### src/rtl/aes_pkg.sv
// aes_pkg: controller state type and round-count helper shared with the round datapath
package aes_pkg;
  typedef enum logic [1:0] {IDLE, KINIT, ROUND, DONE} aes_ctrl_state_t;
  function automatic int aes_nr(int k);
    return k == 256 ? 14 : k == 192 ? 12 : 10;
  endfunction
endpackage

### src/rtl/aes_round_ctrl.sv
// aes_round_ctrl: sequences one AES encryption (load, key-schedule restart, rounds 0..NR, hold result)
module aes_round_ctrl
  import aes_pkg::*;
#(
  parameter int K = 128
) (
  input  logic       clk,
  input  logic       reset,
  input  logic       start,
  output logic       start_ready,
  output logic       load_en,
  output logic       kx_reset,
  output logic [3:0] round,
  output logic       first_round,
  output logic       last_round,
  output logic       out_valid,
  input  logic       out_ready,
  output logic       busy
);
  localparam logic [3:0] NR = 4'(aes_nr(K));
  if (K != 128 && K != 192 && K != 256) begin : g_bad_k
    $error("aes_round_ctrl: K must be 128, 192 or 256");
  end
  aes_ctrl_state_t state;
  logic [3:0] rnd;
  always_ff @(posedge clk)
    if (reset) begin
      state <= IDLE;
      rnd   <= '0;
    end else
      case (state)
        IDLE:  if (start) state <= KINIT;
        KINIT: begin
          state <= ROUND;
          rnd   <= '0;
        end
        ROUND: if (rnd >= NR) begin
          state <= DONE;
          rnd   <= '0;
        end else rnd <= rnd + 4'd1;
        DONE:  if (out_ready) state <= IDLE;
        default: begin
          state <= IDLE;
          rnd   <= '0;
        end
      endcase
  // reset outranks start, so no load pulse can leak out of a reset cycle
  assign start_ready = state == IDLE;
  assign load_en     = start_ready & start & ~reset;
  assign kx_reset    = reset | (state == KINIT);
  assign round       = state == ROUND ? rnd : 4'd0;
  assign first_round = (state == ROUND) & (rnd == 4'd0);
  assign last_round  = (state == ROUND) & (rnd == NR);
  assign out_valid   = state == DONE;
  assign busy        = (state == KINIT) | (state == ROUND);
endmodule

### config.mk
export PLATFORM = asap7
export DESIGN_NAME = aes_round_ctrl
export DESIGN_NICKNAME = d
export VERILOG_FILES = /design/src/rtl/aes_pkg.sv /design/src/rtl/aes_round_ctrl.sv
export SDC_FILE = /design/constraint.sdc
export NUM_CORES = 1
export LEC_CHECK = 0
export BUFFER_PORTS_ARGS = -buffer_cell BUFx2_ASAP7_75t_R
export CAP_MARGIN = 20
export CELL_PAD_IN_SITES_DETAIL_PLACEMENT = 0
export CELL_PAD_IN_SITES_GLOBAL_PLACEMENT = 2
export CORE_ASPECT_RATIO = 1.1
export CORE_MARGIN = 1
export CORE_UTILIZATION = 26
export CORNER = BC
export CTS_CLUSTER_SIZE = 30
export DETAILED_ROUTE_END_ITERATION = 12
export PLACE_DENSITY_LB_ADDON = 0.1
export SYNTH_ARGS = -nofsm -noshare
export SYNTH_HDL_FRONTEND = slang
export SYNTH_SLANG_ARGS = --single-unit
### constraint.sdc
# times in ps, capacitances in fF
create_clock -name clk -period 140 [get_ports clk]
set_input_delay 21 -clock clk [delete_from_list [all_inputs] [get_ports clk]]
set_output_delay 21 -clock clk [all_outputs]
set_load 2 [all_outputs]
## After elaboration in Yosys (flattened, before gate mapping)

Cells that the tools add are included.

- Add/sub/neg operators: 1
- Multiply operators: 0
- Div/mod/pow operators: 0
- Magnitude comparators: 1
- Equality and inequality tests: 7
- Shifts and indexed selects: 0
- Mux-type cells: 7
- Bitwise logic cells: 7
- Reduce and logical (&&, ||, !) cells: 4

Operators with widths:

| kind | count |
|---|---|
| two-way mux 4 bit | 2 |
| one-hot mux 2 bit (4 select lines) | 1 |
| one-hot mux 4 bit (2 select lines) | 1 |
| two-way mux 2 bit | 3 |
| adder 4 x 1 -> 4 bit (second input constant) | 1 |
| bitwise AND 1 bit | 4 |
| equality test 2 bit (second input constant) | 2 |
| equality test 4 bit (second input constant) | 1 |
| greater-or-equal comparator 4 bit (second input constant) | 1 |
| logical NOT 4 bit | 1 |
| inequality test 2 bit (second input constant) | 2 |
| AND reduction 3 bit | 1 |
| equality test 2 x 1 -> 1 bit (second input constant) | 1 |
| logical NOT 2 bit | 1 |
| inequality test 2 x 1 -> 1 bit (second input constant) | 1 |
| bitwise OR 1 bit | 2 |
| nonzero test 2 bit | 1 |
| inverter 1 bit | 1 |

- Bits in registers: 6
- Latch bits: 0
- Memory bits (writable): 0
- ROM bits: 0
- Input bits: 4
- Word-level logic and storage cells: 29
- Memories: 0

## Longest topological paths before layout

Gate-level depths: netlist (run 1).

- Word-level depth: 3
- Gate-level depth with buffers: 5
- Depth with buffers taken out: 4

## Worst setup path before layout (run 1)

Ideal clock, no wire load.

- Path kind: reg2reg
- Start point: register state[1]
- End point: register rnd[1]
- Arrival time: 134.6 ps
- Setup slack: -9.9 ps
- Cell stages (with the launch flop): 6
- Path buffers: 1
- Clock period less this slack: 149.9 ps
- Path through: DFFHQNx1 -> BUFx6f -> XNOR2x1 -> OR4x1 -> AO32x1 -> NAND2x2

- Cells in the longest elaborated chain, start to end: 2
- Elaborated cells between the ends (all ways): 4
- Classes of those cells: 2 x eq/ne; 1 x mux; 1 x reduce/logical

Ends and longest elaborated chain:

| what | RTL line | text |
|---|---|---|
| start, declared | aes_round_ctrl.sv:24 | `aes_ctrl_state_t state;` |
| start signal, assigned | aes_round_ctrl.sv:28 | `state <= IDLE;` |
| start signal, assigned | aes_round_ctrl.sv:32 | `IDLE: if (start) state <= KINIT;` |
| start signal, assigned | aes_round_ctrl.sv:34 | `state <= ROUND;` |
| equality test 2 bit / equality test 2 x 1 -> 1 bit (equally long branches) | aes_round_ctrl.sv:31 | `case (state)` |
| one-hot mux 4 bit (2 select lines) / nonzero test 2 bit (equally long branches) | -- |  |
| end signal, assigned | aes_round_ctrl.sv:40 | `end else rnd <= rnd + 4'd1;` |
| end, declared | aes_round_ctrl.sv:25 | `logic [3:0] rnd;` |

Several ways; a longest one is shown, not always the timed one.
A chain may end at the register's enable or synchronous reset.

## Worst setup path in the final report (run 1)

- Start point: register state[0]
- End point: output last_round

- Cells in the longest elaborated chain, start to end: 2

Ends and longest elaborated chain:

| what | RTL line | text |
|---|---|---|
| equality test 2 bit | aes_round_ctrl.sv:53 | `assign last_round = (state == ROUND) & (rnd == NR);` |
| bitwise AND 1 bit | aes_round_ctrl.sv:53 |  |
| end, declared | aes_round_ctrl.sv:15 | `output logic last_round,` |

No other way between the ends.

==> metrics.csv, run 1 <==
metric,value,unit
status,"finished, violations left",
failed_checks,negative setup slack,
dpl_worst_slack,-6.63,ps
grt_max_degree,9,
path_clk_slew,9,ps
rsz0062_at_grt,yes,
cts.hold.buffers_added,0,
synth-seq-cells,6,
drc,0,
io_pins,15,
avgSynthCellArea,0.111,sq um
clockRootBuffer,BUFx2,
critPathRequiredTime,119,ps
dieArea,47.9,sq um
ys_seq_area_share,27.8,%
dpl.hpwl,115,microns
crit_path_end_kind,primary output,
clk_path_buf_depth,2,
fp.dieW,6.69,microns
yosys_warnings,1,
via_per_inst,4.96,
slew_violations,0,
netlist_instances,57,
arrival,144,ps
p_total,0.309,mW
dp_cells,116,
syn2layout_area_growth,83.8,%
fin_skew,1.02,ps
final.fill_count,156,
firstDrtPassIters,2,
m2_length,59,microns
cts_tree,done,
drt_iter0_drc,27,
nets,106,
critPathMaxFanout,4,
cp-start-kind,flop,
numCtsBuffers,3,
powerDensity,26700,mW/mm^2
synth_cell_type_count,20,
drive_above_1_share,57.0,%
whs,6.52,ps
max-slew-margin-rel,90.9,%
syn_nets,61,
start_util,27.9,%
grt_pass1_vias,680,
period_share,118,%
cap_viol_max_count,0,
ff_latch_area,1.78,sq um
die_h,7.16,microns
multiInputGateArea,3.91,sq um
wl_per_cell,1.15,microns
clock.fmax,6060,MHz
htree_levels,1,
wirelength,156,microns
setup_tns,-240,ps
vias,674,
p_leak,8.98,nW
clk_latency,26,ps
fin_cells,136,
fin_crit,165,ps
grt_usage,4.40,%
grt_overflow,0,
diodes,0,
num_rows,18,
syn-cell-area,6.30,sq um
crit_type,flop to primary output,
setup_slack,-25.0,ps
hold_viol,0,
setup_viol,16,
route.m4.wl,10,microns
ir_worst_vdd,5460,uV
routabilityCongestion,0.479,
holdCritPathClass,primary input to flop,
grt_pass1_wl,260,microns
io_buffer_count,14,
core_area,22.6,sq um
clock_sinks,6,
drtAntennaViolNets,0,
route.m3.wl,78,microns
worst_slew_pin_slew,29.2,ps
==> worst max-delay path: stages (launching register included) <==
cell and delay (ps):
DFFHQNx1 42, BUFx3 18, AND3x1 20, AND4x1 22, BUFx3 14
==> cells in the final DEF (no fill, tap or decap), types with 2 or more instances in the layout <==
cell type	Yosys	routed
BUFx3	0	34
INVx1	9	8
AND3x1	8	8
BUFx6f	1	7
OR3x1	6	6
BUFx2	3	6
AO21x1	4	4
DFFHQNx1	6	4
AOI21x1	3	3
OA21x2	3	3
AND4x1	2	2
NAND2x1	2	2
DFFHQNx2	0	2
==> final cells by class <==
cell class	instances	share of cell area (%)
clock buffers	3	1.89
inverters	9	3.53
multi-input cells	38	33.8
flip-flops and latches	6	15.4
well taps	36	9.07
repair buffers	44	36.4
==> worst paths after layout <==
check                 start         end  slack (ps)  cells after the start
hold / removal    out_ready    state[1]           7                      2
setup reg to reg   state[0]      rnd[1]         -18                      6
hold reg to reg      rnd[0]      rnd[0]          65                      3
setup / recovery   state[0]  last_round         -25                      4
==> report_power, final <==
group / internal (mW) / switching [mW] / leakage, nW / total (mW)
clock: 0.0285 / 0.0232 / 0.130 / 0.0516
combinational: 0.108 / 0.0703 / 7.78 / 0.179
sequential: 0.0745 / 0.00448 / 1.07 / 0.0790
==> cell families (layout without fill, tap and decap cells) <==
logic type | Yosys count | count (layout) | synth area share [%]
compound gates | 12 | 12 | 20.6
xor+xnor | 1 | 1 | 2.78
buf+inv | 13 | 56 | 12.0
flops | 6 | 6 | 27.8
simple gates | 25 | 25 | 36.8
==> layer usage <==
| layer | up-vias | GRT usage (%) | part of all wire (%) |
|---|---|---|---|
| M1 | 280 | - | - |
| M6 | 0 | 0 | 0 |
| M4 | 12 | 1.82 | 6.4 |
| M3 | 32 | 8.79 | 50 |
| M5 | 0 | 2.17 | 4.5 |
| M7 | - | 0 | 0 |
| M2 | 350 | 8.75 | 38 |
==> synth_stat cells <==
cell | instances | area, sq um
INVx1 | 9 | 0.394
AND3x1 | 8 | 0.700
DFFHQNx1 | 6 | 1.75
OR3x1 | 6 | 0.525
AO21x1 | 4 | 0.350
AOI21x1 | 3 | 0.350
BUFx2 | 3 | 0.219
OA21x2 | 3 | 0.306
AND4x1 | 2 | 0.204
NAND2x1 | 2 | 0.175
NOR2x1 | 2 | 0.175
AND2x2 | 1 | 0.0875
AO32x1 | 1 | 0.117
AOI211x1 | 1 | 0.175
BUFx6f | 1 | 0.146
NAND2x2 | 1 | 0.146
OR2x2 | 1 | 0.0875
OR4x1 | 1 | 0.102
OR5x1 | 1 | 0.117
XNOR2x1 | 1 | 0.175
==> state kept, by name (all words and copies together) (netlist names) <==
name and cells:
rnd 4, state 2
==> what timing repair did <==
| item | in CTS | in global routing |
|---|---|---|
| setup endpoints to repair | 11 | 15 |
| gates resized for setup | 23 | 3 |
| pin swaps | 8 | 2 |
| setup buffers | 14 | 3 |
==> metrics by stage <==
| stage | area (sq um) | util (%) |
|---|---|---|
| final | 11.6 | 51.3 |
| after global routing | 11.6 | 51.3 |
| after CTS | 11.2 | 49.5 |
| after detailed placement | 9.14 | 40.5 |
| after global placement | 9.14 | 40.5 |
| after floorplan | 6.30 | - |
(Power assumes the default switching activity.)
==> run 2: changes to the inputs <==
- REMOVE_ABC_BUFFERS: default -> 1
==> metrics.csv, run 2 (synthesized netlist as in run 1, its figures left out) <==
metric,value,unit
status,"finished, violations left",
failed_checks,negative setup slack,
r2r_end,rnd[1],
m2_length,56,microns
path_clk_slew,10,ps
grt_usage,4.04,%
place_area,8.97,sq um
core_area,22.6,sq um
clk_latency,27,ps
final_common_cell,BUFx3,
worst_slew_pin_slew,39.6,ps
clockRootBuffer,BUFx2,
firstDrtPassIters,2,
period_share,119,%
numCtsBuffers,3,
dieArea,47.9,sq um
cts_tree,done,
wl_per_cell,1.19,microns
fp.dieW,6.69,microns
cpMaxStageDelayCell,DFFHQNx2,
htree_levels,1,
clock_sinks,6,
worstReg2RegStart,state[1],
powerDensity,27100,mW/mm^2
wirelength,146,microns
hold_end,state[1],
final_area,10.2,sq um
crit_type,flop to primary output,
hold_viol,0,
via_per_inst,4.98,
critPathRequiredTime,119,ps
largest_register_ffs,4,
holdCritPathClass,primary input to flop,
grt_max_degree,10,
setup_viol,13,
drc,0,
critPathMaxFanout,4,
drt_iter0_drc,5,
die_h,7.16,microns
vias,613,
route.m3.wl,69,microns
clock.fmax,6030,MHz
io_pins,15,
arrival,145,ps
fin_crit,166,ps
drtAntennaViolNets,0,
routabilityCongestion,0.473,
cap_viol_max_count,0,
p_leak,7.14,nW
cts.hold.buffers_added,0,
clk_path_buf_depth,2,
grt_pass1_vias,609,
syn2layout_area_growth,61.3,%
dpl.hpwl,118,microns
hold_path_depth,2,
postLayoutCoreUtil,45.0,%
crit_path_end_kind,primary output,
min-delay-start,out_ready,
slowest_delay,48,ps
reg2reg_depth,5,
num_rows,18,
grt_pass1_wl,246,microns
ff2ff_setup_slack,-6,ps
io_buffer_count,14,
slew_violations,0,
final_cell_mix,"BUFx3 (21), BUFx2 (10), AND3x1 (8), OR3x1 (6), INVx1 (5)",
diodes,0,
ir_worst_vdd,6530,uV
start_util,27.9,%
largest_registers,"rnd (4), state (2)",
rsz0062_at_grt,yes,
fin_skew,1.18,ps
path_buf_inv,2,
cp_top_family,flip-flops,
drive_above_1_share,55.2,%
setup_slack,-25.9,ps
grt_overflow,0,
regMostFlops,rnd,
route.m4.wl,16,microns
nets,93,
max-slew-margin-rel,87.6,%
path_cells,"INVx2, AND3x1, AND4x1, BUFx3",
cp-start-kind,flop,
-- run 2: routing by layer --
layer  track usage, %  part of all wire [%]  vias to the layer above
M7                  0                     0                        -
M6                  0                     0                        0
M5               1.54                   2.7                        0
M4               2.37                    11                        6
M3               7.91                    47                       31
M2               8.02                    38                      320
M1                  -                     -                      256
-- run 2: how the worst max path moves through the flow --
stage | from | depth (start not counted) | end | slack, ps
after floorplan | state[0] | 4 | rnd[1] | -26
after global placement | state[1] | 4 | last_round | -8
after detailed placement | state[1] | 4 | last_round | -9
after CTS | state[1] | 4 | last_round | -25
after global routing | state[1] | 4 | last_round | -29
final | state[1] | 4 | last_round | -26
-- run 2: worst reg2reg max path: cells and delay by family (launching register included) --
| kind | cells | stage delay (ps) |
|---|---|---|
| flip-flops | 1 | 48 |
| AND/OR/NAND/NOR | 2 | 31 |
| AO/OA/AOI/OAI | 1 | 26 |
| buffers and inverters | 1 | 18 |
| XOR/XNOR | 1 | 15 |
-- run 2: report_power, final --
part           internal (mW)  leakage (nW)  switching [mW]
clock                 0.0285         0.130          0.0255
sequential            0.0755          1.11         0.00517
combinational         0.0771          5.90          0.0635
-- run 2: per-stage QoR --
| step | power [mW] | instances | TNS [ps] | setup slack, ps | hold slack [ps] |
|---|---|---|---|---|---|
| 3_5_place_dp | 0.191 | 114 | -23.2 | -9.24 | 35.2 |
| 4_1_cts | 0.269 | 122 | -188 | -25.4 | 7.64 |
| 3_3_place_gp | 0.191 | 114 | -22.3 | -8.49 | 35.3 |
| 5_1_grt | 0.284 | 123 | -225 | -28.8 | 8.60 |
| 2_1_floorplan | 0.143 | 53 | -98.0 | -26.3 | 15.7 |
| 6_report | 0.275 | 123 | -187 | -25.9 | 7.51 |
-- run 2: cell type report --
| class | count | area, sq um |
|---|---|---|
| well taps | 36 | 1.05 |
| clock buffers | 3 | 0.219 |
| repair buffers | 31 | 2.78 |
| flip-flops and latches | 6 | 1.79 |
| fillers | 147 | 12.4 |
| inverters | 9 | 0.467 |
| multi-input cells | 38 | 3.85 |
-- run 2: repair_timing --
action	in CTS	in global routing
setup buffers	5	2
pin swaps	6	1
resized for setup	15	6
setup endpoints to repair	12	13
==> run 3: changes to the inputs <==
- CORE_ASPECT_RATIO: 1.1 -> 1.25
==> metrics.csv, run 3 (synthesized netlist as in run 1, its figures left out) <==
metric,value,unit
io_buffer_count,14,
switching_share,32.4,%
fin_crit,169,ps
grt_max_degree,9,
arrival,148,ps
cp-startpoint,state[1],
final_cell_mix,"BUFx3 (28), AND3x1 (8), BUFx6f (8), INVx1 (7)",
crit_path_end_kind,primary output,
io_pins,15,
cts_tree,done,
cts.hold.buffers_added,0,
crit_type,flop to primary output,
numCtsBuffers,3,
hold_viol,0,
p_total,0.308,mW
ff2ff_setup_slack,-23,ps
start_util,26.7,%
path_clk_slew,10,ps
holdCritPathClass,primary input to flop,
htree_levels,1,
diodes,0,
wl_per_cell,1.21,microns
fin_cells,135,
route.m4.wl,9,microns
p_clk_share,17.1,%
period_share,120,%
intPower,0.208,mW
fin_skew,0.996,ps
nets,101,
critPathRequiredTime,119,ps
firstDrtPassIters,1,
grt_pass1_vias,640,
clock.fmax,5930,MHz
routabilityCongestion,0.473,
m2_length,65,microns
fp.dieW,6.40,microns
final_common_cell,BUFx3,
regMostFlops,rnd,
power.switching,0.0996,mW
clockRootBuffer,BUFx2,
dieArea,48.0,sq um
setup_slack,-28.6,ps
largest_registers,"rnd (4), state (2)",
slew_violations,0,
via_per_inst,4.95,
clk_latency,27,ps
drive_above_1_share,56.8,%
grt_pass1_wl,267,microns
cap_viol_max_count,0,
clock_sinks,6,
worstReg2RegStart,state[1],
core_area,23.6,sq um
powerDensity,27100,mW/mm^2
largest_register_ffs,4,
drtAntennaViolNets,0,
clk_path_buf_depth,2,
cp-start-kind,flop,
syn2layout_area_growth,80.1,%
vias,668,
ir_worst_vdd,6550,uV
route.m3.wl,82,microns
setup_viol,15,
num_rows,20,
die_h,7.50,microns
critPathMaxFanout,3,
status,"finished, violations left",
rsz0062_at_grt,yes,
failed_checks,negative setup slack,
min-delay-start,out_ready,
wirelength,164,microns
dpl.hpwl,120,microns
final_area,11.3,sq um
p_leak,8.57,nW
grt_usage,4.48,%
grt_overflow,0,
drt_iter0_drc,0,
dp_cells,120,
power_frac_comb,56.6,%
power_frac_seq,26.3,%
place_area,9.26,sq um
max-slew-margin-rel,90.6,%
worst_slew_pin_slew,30.0,ps
drc,0,
-- run 3: cell types whose count changed in the layout (fill, tap and decap cells not counted), moves of 2 or more --
| cell | delta |
|---|---|
| BUFx3 | +7 |
| INVx1 | +2 |
| BUFx6f | +5 |
| BUFx2 | -4 |
-- run 3: worst paths after layout --
kind	endpoint	depth (start not counted)
worst min-delay path	state[1]	2
worst min register to register	rnd[0]	3
worst max register to register	rnd[1]	6
worst max-delay path	load_en	5
-- run 3: per-layer routing --
metal,vias up,part of all wire [%],track usage (%)
M7,-,0,0
M6,0,0,0
M5,0,4.3,2.71
M4,10,5.5,1.74
M3,26,50,9.40
M2,362,40,8.00
M1,270,-,-
-- run 3: through the flow --
stage	worst slack (ps)	utilization (%)	hold WS [ps]	setup TNS (ps)
after floorplan	-26.3	-	15.7	-98.0
after global placement	-7.39	39.2	36.2	-16.6
after detailed placement	-9.18	39.2	35.1	-23.6
after CTS	-27.4	46.9	7.90	-284
after global routing	-34.0	48.0	8.90	-348
final	-28.6	48.0	8.15	-292
-- run 3: timing repair --
item / CTS / global route
setup endpoints to repair: 12 / 16
gates resized for setup: 24 / 4
pin swaps: 5 / 3
setup buffers: 10 / 2
-- run 3: area by class of cell --
cell class / instances / area (sq um)
clock buffer: 3 / 0.219
fill: 148 / 12.3
inverter: 9 / 0.423
multi-input combinational: 38 / 3.91
sequential: 6 / 1.79
tap: 40 / 1.17
timing repair buffer: 39 / 3.83
-- run 3: power groups by stage --
| stage | Sequential (mW) | Clock (mW) | Combinational, mW |
|---|---|---|---|
| 3_3_place_gp | 0.0828 | 0 | 0.115 |
| 4_1_cts | 0.0808 | 0.0537 | 0.168 |
| 5_1_grt | 0.0813 | 0.0563 | 0.180 |
| 3_5_place_dp | 0.0830 | 0 | 0.114 |
| 2_1_floorplan | 0.0904 | 0 | 0.0526 |
| 6_report | 0.0810 | 0.0527 | 0.174 |
-- run 3: critical path, stage by stage (launching register included) --
cell      delay, ps
DFFHQNx2         46
BUFx6f           16
BUFx6f           13
AND2x4           14
AND3x1           17
BUFx3            14
